The PDK used here is IHP SG13G2 with a modified .lib file: the timing, capacitance and power values were changed, while the .lef, .gds and wire RC files are unchanged. All results below are for the modified .lib, and differ from what the original PDK gives.

==> src/rtl/parity_s_register_gen.sv <==
// S register, odd/even parity generate and check with sticky alarm and saturating
// alarm count, G = +-0 detect, and the CYR/SR/CYL/EDOP editing-pulse sequencer.
//
// state  | meaning
// IDLE   | no editing pulse; waiting for T02 with S on an editing address
// ACTIVE | one-hot EDIT held until T12A closes the memory cycle
module parity_s_register_gen #(
   parameter int S_WIDTH    = 12,
   parameter int G_WIDTH    = 16,
   parameter int PAR_BIT    = 14,
   parameter int ODD_PARITY = 1,
   parameter int EDIT_BASE  = 'o20,
   parameter int ALM_CNT_W  = 8
) (
   input  logic                 SIM_CLK,
   input  logic                 SIM_RST,
   input  logic                 GOJAM,
   input  logic                 CSG,
   input  logic                 WSG,
   input  logic [S_WIDTH-1:0]   WL,
   output logic [S_WIDTH-1:0]   S,
   input  logic [G_WIDTH-1:0]   G,
   input  logic                 TPARG,
   output logic                 GPAR,
   input  logic                 CHKPAR,
   input  logic                 CHK_INH,
   output logic                 PALE,
   output logic [ALM_CNT_W-1:0] ALM_CNT,
   output logic                 GEQZRO,
   input  logic                 T02,
   input  logic                 T12A,
   output logic [3:0]           EDIT
);

   localparam int                 DW        = G_WIDTH - 1;
   localparam logic               PAR_SENSE = (ODD_PARITY != 0);
   localparam logic [S_WIDTH-1:0] EDIT_LO   = S_WIDTH'(EDIT_BASE);
   localparam logic [S_WIDTH-1:0] EDIT_HI   = S_WIDTH'(EDIT_BASE + 3);

   typedef enum logic {IDLE, ACTIVE} state_t;

   state_t                 state_q, state_d;
   logic [S_WIDTH-1:0]     s_q, s_d;
   logic                   gpar_q, gpar_d;
   logic                   pale_q, pale_d;
   logic [ALM_CNT_W-1:0]   cnt_q, cnt_d;
   logic                   geqz_q, geqz_d;
   logic [3:0]             edit_q, edit_d;

   logic [DW-1:0]          data;
   logic                   chk_fail;
   logic                   addr_hit;
   logic [S_WIDTH-1:0]     s_off;

   // Data word is G with the parity bit squeezed out.
   always_comb begin
      data = '0;
      for (int i = 0; i < G_WIDTH; i++) begin
         if (i < PAR_BIT)
            data[i] = G[i];
         else if (i > PAR_BIT)
            data[i-1] = G[i];
      end
   end

   assign chk_fail = CHKPAR & ~CHK_INH & ((^G) != PAR_SENSE);
   assign addr_hit = (s_q >= EDIT_LO) && (s_q <= EDIT_HI);
   assign s_off    = s_q - EDIT_LO;

   always_comb begin
      s_d = s_q;
      if (WSG)
         s_d = WL;
      else if (CSG)
         s_d = '0;

      gpar_d = TPARG ? ((^data) ^ PAR_SENSE) : gpar_q;
      geqz_d = (data == '0) || (data == '1);

      // A failure in the same cycle as GOJAM must still leave the latch set.
      pale_d = pale_q;
      cnt_d  = cnt_q;
      if (chk_fail) begin
         pale_d = 1'b1;
         if (cnt_q != '1)
            cnt_d = cnt_q + ALM_CNT_W'(1);
      end else if (GOJAM) begin
         pale_d = 1'b0;
      end
   end

   always_comb begin
      state_d = state_q;
      edit_d  = edit_q;
      if (GOJAM) begin
         state_d = IDLE;
         edit_d  = 4'b0000;
      end else begin
         case (state_q)
            IDLE: begin
               if (T02 && addr_hit) begin
                  state_d = ACTIVE;
                  edit_d  = 4'b0001 << s_off[1:0];
               end
            end
            ACTIVE: begin
               if (T12A) begin
                  state_d = IDLE;
                  edit_d  = 4'b0000;
               end
            end
            default: begin
               state_d = IDLE;
               edit_d  = 4'b0000;
            end
         endcase
      end
   end

   always_ff @(posedge SIM_CLK or posedge SIM_RST) begin
      if (SIM_RST) begin
         state_q <= IDLE;
         s_q     <= '0;
         gpar_q  <= 1'b0;
         pale_q  <= 1'b0;
         cnt_q   <= '0;
         geqz_q  <= 1'b0;
         edit_q  <= 4'b0000;
      end else begin
         state_q <= state_d;
         s_q     <= s_d;
         gpar_q  <= gpar_d;
         pale_q  <= pale_d;
         cnt_q   <= cnt_d;
         geqz_q  <= geqz_d;
         edit_q  <= edit_d;
      end
   end

   assign S       = s_q;
   assign GPAR    = gpar_q;
   assign PALE    = pale_q;
   assign ALM_CNT = cnt_q;
   assign GEQZRO  = geqz_q;
   assign EDIT    = edit_q;

endmodule
==> config.mk <==
export PLATFORM = ihp-sg13g2
export DESIGN_NAME = parity_s_register_gen
export DESIGN_NICKNAME = d
export VERILOG_FILES = /design/src/rtl/parity_s_register_gen.sv
export SDC_FILE = /design/constraint.sdc
export NUM_CORES = 1
export LEC_CHECK = 0
export BUFFER_PORTS_ARGS = -buffer_cell sg13g2_buf_2
export CELL_PAD_IN_SITES_DETAIL_PLACEMENT = 0
export CELL_PAD_IN_SITES_GLOBAL_PLACEMENT = 2
export CORE_ASPECT_RATIO = 0.6
export CORE_UTILIZATION = 34
export CTS_BUF_LIST = sg13g2_buf_8
export CTS_CLUSTER_DIAMETER = 30
export DETAILED_ROUTE_END_ITERATION = 6
export LIB_FILES = /design/modified/sg13g2_stdcell_typ_1p20V_25C.lib
export PLACE_DENSITY_LB_ADDON = 0.1
export SETUP_SLACK_MARGIN = 0.1
export SLEW_MARGIN = 30
export SYNTH_ARGS = -nofsm -noshare
export SYNTH_HDL_FRONTEND = slang
export SYNTH_SLANG_ARGS = --single-unit
==> constraint.sdc <==
create_clock -name SIM_CLK -period 2.5 [get_ports SIM_CLK]
set_input_delay 0.5 -clock SIM_CLK [delete_from_list [all_inputs] [get_ports SIM_CLK]]
set_output_delay 0.5 -clock SIM_CLK [all_outputs]
set_load 0.01 [all_outputs]
==> ihp-sg13g2_excerpts/config.mk <==
# Some lines of ihp-sg13g2/config.mk
# The design's config.mk overrides what is set with ?=.
export DONT_USE_CELLS += \
sg13g2_lgcp_1 \
sg13g2_sighold \
sg13g2_slgcp_1 \
sg13g2_dfrbp_2
export MIN_ROUTING_LAYER    ?= Metal2
export MAX_ROUTING_LAYER    ?= Metal5
==> ihp-sg13g2_excerpts/tech.lef <==
# Some lines of ihp-sg13g2/lef/sg13g2_tech.lef
LAYER Metal2
  TYPE ROUTING ;
  DIRECTION VERTICAL ;
  PITCH 0.48 ;
  WIDTH 0.20 ;
END Metal2
LAYER Metal3
  TYPE ROUTING ;
  DIRECTION HORIZONTAL ;
  PITCH 0.42 ;
  WIDTH 0.20 ;
END Metal3
LAYER Metal4
  TYPE ROUTING ;
  DIRECTION VERTICAL ;
  PITCH 0.48 ;
  WIDTH 0.20 ;
END Metal4
LAYER Metal5
  TYPE ROUTING ;
  DIRECTION HORIZONTAL ;
  PITCH 0.42 ;
  WIDTH 0.20 ;
END Metal5
# Some lines of ihp-sg13g2/lef/sg13g2_stdcell.lef
SITE CoreSite
  CLASS CORE ;
  SIZE 0.48 BY 3.78 ;
END CoreSite
==> ihp-sg13g2_excerpts/setRC.tcl <==
# Some lines of ihp-sg13g2/setRC.tcl
# Resistance in kohm and capacitance in pF, per um of wire. Final timing uses extracted values instead.
set_layer_rc -layer Metal2 -resistance 2.53519E-03 -capacitance 1.69121E-04
set_layer_rc -layer Metal3 -resistance 1.54329E-03 -capacitance 1.82832E-04
set_layer_rc -layer Metal4 -resistance 6.31424E-04 -capacitance 1.66454E-04
set_layer_rc -layer Metal5 -resistance 6.84051E-04 -capacitance 8.57431E-05
set_wire_rc -signal -resistance 2.07259E-03 -capacitance 1.73072E-04
set_wire_rc -clock -resistance 2.48603E-03 -capacitance 1.44812E-04
==> ihp-sg13g2_excerpts/modified/cells.lib <==
/* Modified .lib (not the original IHP SG13G2 values) */
/* Excerpt of the modified library that the flow read. Cells: for some kinds of gate, the type with
   the most instances after synthesis. Some cells of the worst setup path after synthesis are
   included. Delay tables are given for some arcs of that path, cut to the rows and columns near its
   slews and loads. Where several tables fit an arc's edges, the slowest sets its delay; tables that
   set no delay on this path are left out. The other tables are samples, cut to their first index
   points. Other cells, attributes and tables are omitted. */
/* /design/modified/sg13g2_stdcell_typ_1p20V_25C.lib (modified) */
library (sg13g2_stdcell_typ_1p20V_25C) {
  delay_model : table_lookup;
  capacitive_load_unit (1,pf);
  leakage_power_unit : "1pW";
  time_unit : "1ns";
  voltage_unit : "1V";
  input_threshold_pct_fall : 50;
  input_threshold_pct_rise : 50;
  nom_voltage : 1.2;
  output_threshold_pct_fall : 50;
  output_threshold_pct_rise : 50;
  slew_lower_threshold_pct_fall : 20;
  slew_lower_threshold_pct_rise : 20;
  slew_upper_threshold_pct_fall : 80;
  slew_upper_threshold_pct_rise : 80;
  power_lut_template (POWER_7x7ds1) {
    variable_1 : input_transition_time;
    variable_2 : total_output_net_capacitance;
  }
  lu_table_template (TIMING_DELAY_7x7ds1) {
    variable_1 : input_net_transition;
    variable_2 : total_output_net_capacitance;
  }
  power_lut_template (passive_POWER_7x1ds1) {
    variable_1 : input_transition_time;
  }
  cell (sg13g2_a22oi_1) {
    area : 10.8486;
    cell_leakage_power : 273.564;
    pin (Y) {
      direction : "output";
      function : "!((A1*A2)+(B1*B2))";
      max_capacitance : 0.3;
      timing () {
        related_pin : "A1";
        timing_sense : negative_unate;
        timing_type : combinational;
        cell_rise (TIMING_DELAY_7x7ds1) {
          index_1 ("0.0186, 0.0966");
          index_2 ("0.001, 0.0234");
          values ( \
            "0.0535345, 0.183694", \
            "0.0812077, 0.216667" \
          );
        }
      }
    }
    pin (A1) {
      direction : "input";
      capacitance : 0.00307257;
    }
    pin (A2) {
      direction : "input";
      capacitance : 0.00306473;
    }
    pin (B1) {
      direction : "input";
      capacitance : 0.00300749;
    }
    pin (B2) {
      direction : "input";
      capacitance : 0.00298524;
    }
  }
  cell (sg13g2_and2_1) {
    area : 9.072;
    cell_leakage_power : 137.61;
    pin (X) {
      direction : "output";
      function : "(A*B)";
      max_capacitance : 0.3;
      timing () {
        related_pin : "A";
        timing_sense : positive_unate;
        timing_type : combinational;
        cell_rise (TIMING_DELAY_7x7ds1) {
          index_1 ("0.0186, 0.0966, 0.174");
          index_2 ("0.001, 0.0234");
          values ( \
            "0.053701, 0.109416", \
            "0.0797746, 0.136278", \
            "0.0968849, 0.154058" \
          );
        }
      }
    }
    pin (A) {
      direction : "input";
      capacitance : 0.0021866;
    }
    pin (B) {
      direction : "input";
      capacitance : 0.00218106;
    }
  }
  cell (sg13g2_buf_1) {
    area : 7.2576;
    cell_leakage_power : 154.444;
    pin (X) {
      direction : "output";
      function : "A";
      max_capacitance : 0.3;
      timing () {
        related_pin : "A";
        timing_sense : positive_unate;
        timing_type : combinational;
        cell_rise (TIMING_DELAY_7x7ds1) {
          index_1 ("0.0186, 0.0966, 0.174");
          index_2 ("0.001, 0.0234");
          values ( \
            "0.0328026, 0.0761079", \
            "0.054763, 0.0984905", \
            "0.0685001, 0.112714" \
          );
        }
      }
    }
    pin (A) {
      direction : "input";
      capacitance : 0.00219549;
    }
  }
  cell (sg13g2_dfrbpq_1) {
    area : 48.9888;
    cell_leakage_power : 561.568;
    pin (Q) {
      direction : "output";
      function : "IQ";
      max_capacitance : 0.3;
      timing () {
        related_pin : "CLK";
        timing_sense : non_unate;
        timing_type : rising_edge;
        cell_rise (TIMING_DELAY_7x7ds1) {
          index_1 ("0.0186, 0.0966");
          index_2 ("0.001, 0.0234, 0.039");
          values ( \
            "0.178196, 0.252574, 0.301954", \
            "0.221027, 0.29606, 0.345573" \
          );
        }
      }
    }
    pin (CLK) {
      direction : "input";
      capacitance : 0.00293586;
      internal_power () {
        rise_power (passive_POWER_7x1ds1) {
          index_1 ("0.0186, 0.0966, 0.174");
          values ( \
            "0.0109363, 0.0105539, 0.01058" \
          );
        }
      }
    }
    pin (D) {
      direction : "input";
      capacitance : 0.0015048;
    }
    pin (RESET_B) {
      direction : "input";
      capacitance : 0.00539186;
    }
    ff (IQ,IQN) {
      clear : "RESET_B'";
      clocked_on : "CLK";
      next_state : "D";
    }
  }
  cell (sg13g2_inv_1) {
    area : 5.4432;
    cell_leakage_power : 83.1642;
    pin (Y) {
      direction : "output";
      function : "!(A)";
      max_capacitance : 0.3;
      timing () {
        related_pin : "A";
        timing_sense : negative_unate;
        timing_type : combinational;
        cell_rise (TIMING_DELAY_7x7ds1) {
          index_1 ("0.0186, 0.0966, 0.174");
          index_2 ("0.001, 0.0234, 0.039");
          values ( \
            "0.0207703, 0.0857459, 0.129418", \
            "0.0402317, 0.128653, 0.174065", \
            "0.0499539, 0.16264, 0.213349" \
          );
        }
      }
    }
    pin (A) {
      direction : "input";
      capacitance : 0.00326889;
    }
  }
  cell (sg13g2_mux2_1) {
    area : 18.144;
    cell_leakage_power : 396.606;
    pin (X) {
      direction : "output";
      function : "(!S*A0)+(S*A1)";
      max_capacitance : 0.3;
      timing () {
        related_pin : "S";
        timing_sense : negative_unate;
        timing_type : combinational;
        when : "(A0 * !A1)";
        cell_rise (TIMING_DELAY_7x7ds1) {
          index_1 ("0.0186, 0.0966");
          index_2 ("0.001, 0.0234");
          values ( \
            "0.128274, 0.205132", \
            "0.165238, 0.242212" \
          );
        }
      }
    }
    pin (A0) {
      direction : "input";
      capacitance : 0.00294738;
    }
    pin (A1) {
      direction : "input";
      capacitance : 0.00305769;
    }
    pin (S) {
      direction : "input";
      capacitance : 0.00535333;
    }
  }
  cell (sg13g2_nand2_1) {
    area : 7.2576;
    cell_leakage_power : 131.618;
    pin (Y) {
      direction : "output";
      function : "!(A*B)";
      max_capacitance : 0.3;
    }
    pin (A) {
      direction : "input";
      capacitance : 0.00285707;
    }
    pin (B) {
      direction : "input";
      capacitance : 0.00294834;
    }
  }
  cell (sg13g2_nand3_1) {
    area : 9.072;
    pin (Y) {
      direction : "output";
      function : "!(A*B*C)";
      max_capacitance : 0.3;
      timing () {
        related_pin : "A";
        timing_sense : negative_unate;
        timing_type : combinational;
        cell_fall (TIMING_DELAY_7x7ds1) {
          index_1 ("0.174, 0.3294");
          index_2 ("0.001, 0.0234");
          values ( \
            "0.0505236, 0.148874", \
            "0.0638061, 0.183612" \
          );
        }
      }
    }
    pin (A) {
      direction : "input";
      capacitance : 0.00285097;
    }
    pin (B) {
      direction : "input";
      capacitance : 0.0029794;
    }
    pin (C) {
      direction : "input";
      capacitance : 0.00294938;
    }
  }
  cell (sg13g2_nor4_1) {
    area : 10.8864;
    cell_leakage_power : 168.597;
    pin (Y) {
      direction : "output";
      function : "!(A+B+C+D)";
      max_capacitance : 0.3;
      timing () {
        related_pin : "A";
        timing_sense : negative_unate;
        timing_type : combinational;
        cell_rise (TIMING_DELAY_7x7ds1) {
          index_1 ("0.0186, 0.0966");
          index_2 ("0.001, 0.0234, 0.039");
          values ( \
            "0.108918, 0.359646, 0.532012", \
            "0.132691, 0.384153, 0.556955" \
          );
        }
      }
      internal_power () {
        related_pin : "D";
        rise_power (POWER_7x7ds1) {
          index_1 ("0.0186, 0.0966");
          index_2 ("0.001, 0.0234, 0.039");
          values ( \
            "0.00406482, 0.00441099, 0.00439778", \
            "0.0038742, 0.00415016, 0.00418474" \
          );
        }
      }
    }
    pin (A) {
      direction : "input";
      capacitance : 0.00334516;
    }
    pin (B) {
      direction : "input";
      capacitance : 0.00336336;
    }
    pin (C) {
      direction : "input";
      capacitance : 0.00332901;
    }
    pin (D) {
      direction : "input";
      capacitance : 0.0031725;
    }
  }
  cell (sg13g2_o21ai_1) {
    area : 9.072;
    cell_leakage_power : 130.439;
    pin (Y) {
      direction : "output";
      function : "!((A1+A2)*B1)";
      max_capacitance : 0.3;
      timing () {
        related_pin : "A1";
        timing_sense : negative_unate;
        timing_type : combinational;
        cell_rise (TIMING_DELAY_7x7ds1) {
          index_1 ("0.0186, 0.0966, 0.174");
          index_2 ("0.001, 0.0234, 0.039");
          values ( \
            "0.043447, 0.145358, 0.21514", \
            "0.0619764, 0.166421, 0.236387", \
            "0.0740246, 0.184447, 0.254669" \
          );
        }
      }
    }
    pin (A1) {
      direction : "input";
      capacitance : 0.00374242;
    }
    pin (A2) {
      direction : "input";
      capacitance : 0.00370807;
    }
    pin (B1) {
      direction : "input";
      capacitance : 0.00356269;
    }
  }
  cell (sg13g2_or4_1) {
    area : 14.5152;
    cell_leakage_power : 117.904;
    pin (X) {
      direction : "output";
      function : "(A+B+C+D)";
      max_capacitance : 0.3;
      timing () {
        related_pin : "A";
        timing_sense : positive_unate;
        timing_type : combinational;
        cell_rise (TIMING_DELAY_7x7ds1) {
          index_1 ("0.0186, 0.0966");
          index_2 ("0.001, 0.0234, 0.039");
          values ( \
            "0.0547155, 0.111125, 0.146915", \
            "0.0896103, 0.145896, 0.181698" \
          );
        }
      }
    }
    pin (A) {
      direction : "input";
      capacitance : 0.00222555;
    }
    pin (B) {
      direction : "input";
      capacitance : 0.00214755;
    }
    pin (C) {
      direction : "input";
      capacitance : 0.00211938;
    }
    pin (D) {
      direction : "input";
      capacitance : 0.00204877;
    }
  }
  cell (sg13g2_xnor2_1) {
    area : 14.5152;
    cell_leakage_power : 229.825;
    pin (Y) {
      direction : "output";
      function : "!(A^B)";
      max_capacitance : 0.3;
      timing () {
        related_pin : "A";
        timing_sense : positive_unate;
        timing_type : combinational;
        when : "B";
        cell_rise (TIMING_DELAY_7x7ds1) {
          index_1 ("0.0186, 0.0966");
          index_2 ("0.001, 0.0234");
          values ( \
            "0.0780295, 0.150766", \
            "0.111184, 0.184974" \
          );
        }
      }
      timing () {
        related_pin : "A";
        timing_sense : non_unate;
        timing_type : combinational;
        cell_rise (TIMING_DELAY_7x7ds1) {
          index_1 ("0.0186, 0.0966, 0.174");
          index_2 ("0.001, 0.0234");
          values ( \
            "0.0582038, 0.199464", \
            "0.0876734, 0.233884", \
            "0.105981, 0.263613" \
          );
        }
      }
      internal_power () {
        related_pin : "B";
        rise_power (POWER_7x7ds1) {
          index_1 ("0.0186, 0.0966, 0.174");
          index_2 ("0.001, 0.0234, 0.039");
          values ( \
            "0.00763647, 0.00760474, 0.00743148", \
            "0.00731277, 0.00746412, 0.00742734", \
            "0.00731813, 0.0074775, 0.00742471" \
          );
        }
      }
    }
    pin (A) {
      direction : "input";
      capacitance : 0.00652128;
    }
    pin (B) {
      direction : "input";
      capacitance : 0.00590244;
    }
  }
  cell (sg13g2_xor2_1) {
    area : 14.5152;
    pin (X) {
      direction : "output";
      function : "(A^B)";
      max_capacitance : 0.3;
      timing () {
        related_pin : "A";
        timing_sense : positive_unate;
        timing_type : combinational;
        when : "!B";
        cell_rise (TIMING_DELAY_7x7ds1) {
          index_1 ("0.0186, 0.0966, 0.174");
          index_2 ("0.001, 0.0234");
          values ( \
            "0.0768639, 0.220035", \
            "0.116311, 0.258757", \
            "0.142965, 0.284734" \
          );
        }
      }
      timing () {
        related_pin : "B";
        timing_sense : positive_unate;
        timing_type : combinational;
        when : "!A";
        cell_rise (TIMING_DELAY_7x7ds1) {
          index_1 ("0.0186, 0.0966");
          index_2 ("0.001, 0.0234, 0.039");
          values ( \
            "0.0800989, 0.217581, 0.312672", \
            "0.113608, 0.253415, 0.349311" \
          );
        }
      }
    }
    pin (A) {
      direction : "input";
      capacitance : 0.00666451;
    }
    pin (B) {
      direction : "input";
      capacitance : 0.00595731;
    }
  }
}
The following results are with the modified .lib, not the original.
Cells and area after synthesis, for the excerpt's cell types --
Instances and area:
- dfrbpq_1 | count 28, total area 1371.7 sq um
- xnor2_1 | count 21, total area 304.8 sq um
- inv_1 | count 10, total area 54.4 sq um
- nand2_1 | count 9, total area 65.3 sq um
- nor4_1 | count 8, total area 87.1 sq um
- nand3_1 | count 8, total area 72.6 sq um
- o21ai_1 | count 8, total area 72.6 sq um
- buf_1 | count 5, total area 36.3 sq um
- mux2_1 | count 4, total area 72.6 sq um
- a22oi_1 | count 4, total area 43.4 sq um
- and2_1 | count 4, total area 36.3 sq um
- xor2_1 | count 2, total area 29.0 sq um
- or4_1 | count 1, total area 14.5 sq um
- types not in the excerpt (9) | count 32, total area 319.3 sq um
- all cells | count 144, total area 2579.9 sq um

Cell delays on the worst setup path before layout --
OpenSTA, ideal clock, no wires.
Launch: kind input to register, input arrival 0.5000 ns
Arcs:
- xnor2_1 | pins A to Y, transitions rise to rise, slew at the input 0.0000 ns, load 0.0066 pF, cell delay 0.0881 ns
- xnor2_1 | pins A to Y, transitions rise to rise, slew at the input 0.0883 ns, load 0.0127 pF, cell delay 0.1604 ns
- xor2_1 | pins A to X, transitions rise to rise, slew at the input 0.1490 ns, load 0.0060 pF, cell delay 0.1664 ns
- xor2_1 | pins B to X, transitions rise to rise, slew at the input 0.0938 ns, load 0.0235 pF, cell delay 0.2530 ns
- nand3_1 | pins A to Y, transitions rise to fall, slew at the input 0.2405 ns, load 0.0088 pF, cell delay 0.0937 ns
- mux2_1 | pins S to X, transitions fall to rise, slew at the input 0.0766 ns, load 0.0015 pF, cell delay 0.1575 ns
At the end point: arrival 1.4190 ns, data required time 2.3630 ns, slack 0.9440 ns

The following results are with the modified .lib, not the original.
==> impl_metrics.yaml <==
yosys:
  ys_top_cells_by_area: "dfrbpq_1 53%, xnor2_1 12%, nor4_1 3.4%, mux2_1 2.8%, nand3_1 2.8%"
  synth_mux_area_frac: 0.0281
  syn_inst: 144
  synthTopCellsByCount: "28 x dfrbpq_1, 21 x xnor2_1, 10 x inv_1, 9 x nand2_1"
  avgSynthCellArea_sq_um: 17.9
  synth_comb_area_leader: "simple AND/OR/NAND/NOR gates"
  yosysMostFrequentCell: "dfrbpq_1"
  synth_compound_area_frac: 0.0738
  yosysTopAreaCell: "dfrbpq_1"
  yosys.area_share.xor_xnor: 0.129
  synth.top_cell.area_share: 0.532
  synth_ff_type: "dfrbpq_1"
  yosys_warnings: 1
  netlist_area_sq_um: 2580
  synth_seq_cells: 28
  synth_simple_gate_area_frac: 0.202
  yosysUniqueCellTypes: 22
  ys_seq_area_frac: 0.532
  syn-num-nets: 182
routing:
  wl_um: 5700
  wl_metal4_um: 25
  vias: 1219
  routed-wl-metal3_um: 2900
  ant_nets: 0
  drc: 0
  wl_metal2_um: 2780
  firstDrtPassIters: 4
  drtIter0Drc: 35
  wl_per_cell_um: 26.7
  via_per_inst: 5.70
setup_path:
  reg2regPathDepth: 6
  crit_required_ns: 2.46
  reg2reg_slack_ns: 1.58
  rr_endpoint: "ALM_CNT[2]"
  crit_start: "G[3]"
  cp_max_fo: 8
  endpoint_kind: "flip-flop"
  r2r-start: "ALM_CNT[3]"
  arrival_ns: 1.64
  path_class: "input pin to flip-flop"
  cp-start-kind: "input pin"
place:
  place.gp.congestion: 0.522
  place_hpwl_um: 4740
  place_area_sq_um: 3170
  dp_cells: 209
  portBuffers: 64
sta:
  slew_headroom: 0.855
  hold_viol_final: 0
  setup_viol: 0
  fin_crit_ns: 1.69
  slew_viol_final: 0
  worstMarginPinSlew_ns: 0.363
  drv_fanout: 0
  setup_tns_ns: 0
  rsz0062_at_grt: "no"
  hold_ws_ns: 0.279
  period_share: 0.674
  fin_skew_ns: 0.000968
  fmax_mhz: 593
power:
  seq_power_share: 0.582
  power_frac_comb: 0.186
  p_sw_uw: 262
  power.share.clock: 0.231
  p_leak_nw: 291
  p_per_area_nw_per_um2: 377
  p_int_uw: 977
  max-vdd-ir-drop_uv: 4040
  sw_frac_of_total: 0.211
  total_power_mw: 1.24
clock_network:
  clockRootBuffer: "buf_8"
  clk_latency_ns: 0.09
  numCtsBuffers: 5
  hold_buffers: 0
  htreeDepth: 2
  cts_tree: "done"
  clk_pin_slew_ns: 0.02
  cts-resized-gates: 0
  cts_setup_buffers: 0
  cts_sinks: 28
  cts.path.max_buffers: 2
floorplan:
  core_area_sq_um: 7190
  die-area_sq_um: 15100
  tap_cells: 0
  io_pins: 65
  fp.dieW_um: 147
  rows: 17
  start_util: 0.359
  die_y_um: 102
final_layout:
  diodes: 0
  multi_input_area_sq_um: 1120
  fill_cells: 457
  stdcell_count: 214
  syn_to_final_growth_pct: 27.4
  regArea_sq_um: 1370
  stdcell_area_sq_um: 3290
  final_net_count: 254
  drive_above_1_share: 0.322
worst_hold_path:
  whs_endpoint: "EDIT[3]"
  min_delay_path_depth: 2
  hold_class: "flip-flop to flip-flop"
  hold_start: "EDIT[3]"
grt:
  grt_pass1_wl_um: 8850
  grt_usage: 0.0527
  overflow: 0
  grt_pass1_vias: 1321
  antenna_found_initial: 0
  grt_max_degree: 9
flow_run:
  maxCapViolations: 0
outcome:
  outcome: "finished, final reports clean"
## cells by family after synthesis
| group | after synthesis |
|---|---|
| and+or+nand+nor | 55 |
| DFF | 28 |
| xor gates and xnor gates | 23 |
| AOI/OAI and AO/OA | 19 |
| buffers and inverters | 15 |
| muxes | 4 |
## layout make-up
type                       instances  area share
multi-input combinational        101       0.340
clock buffer                       5      0.0359
sequential                        28       0.417
inverter                          10      0.0166
timing repair buffer              70       0.190
## routing by layer
layer | track usage | part of all wire | vias up
Metal5 | 0 | 0 | -
Metal4 | 0 | 0.0044 | 0
Metal3 | 0.0961 | 0.51 | 8
Metal2 | 0.117 | 0.49 | 552
Metal1 | - | - | 659
## registers in the layout (all words and copies together) (netlist names)
signal	count
state_q	1
GEQZRO	1
S	12
PALE	1
ALM_CNT	8
GPAR	1
EDIT	4
## power by group through the flow
stage               Sequential, mW  Combinational (mW)  Clock [mW]
floorplan                    0.728               0.112           0
global placement             0.724               0.232           0
detailed placement           0.725               0.236           0
CTS                          0.723               0.236       0.292
global route                 0.730               0.256       0.310
finish                       0.721               0.231       0.287
## worst max-delay path: stages
cell and delay (ns):
buf_2 0.05, xnor2_1 0.10, xnor2_1 0.17, xor2_1 0.18
xor2_1 0.35, nand3_1 0.12, mux2_1 0.17
## layout by cell type (no fill, tap or decap), drive strengths merged
cell and count:
nand3 8, nor2b 3, nor4 8, a21o 3, and3 2, buf 75, nand4 6, xor2 2
xnor2 21, nand2 9, dfrbpq 28, nor2 3, nand2b 7, or4 1, inv 10, and2 4
mux2 4, and4 1, a22oi 4, nor3 3, a21oi 4, o21ai 8
## per-stage QoR
step                      setup slack, ns  utilization
after floorplan                     0.944            -
final                               0.815        0.457
after CTS                           0.807        0.457
after global routing                0.680        0.457
after global placement              0.759        0.441
after detailed placement            0.721        0.441
## how the worst max path moves through the flow
stage,endpoint,slack [ns],cells after the start
6_report,ALM_CNT[6],0.81,7
5_1_grt,ALM_CNT[6],0.68,7
4_1_cts,ALM_CNT[6],0.81,7
3_5_place_dp,ALM_CNT[6],0.72,7
3_3_place_gp,ALM_CNT[6],0.76,7
2_1_floorplan,ALM_CNT[6],0.94,6
(Power assumes the default switching activity.)
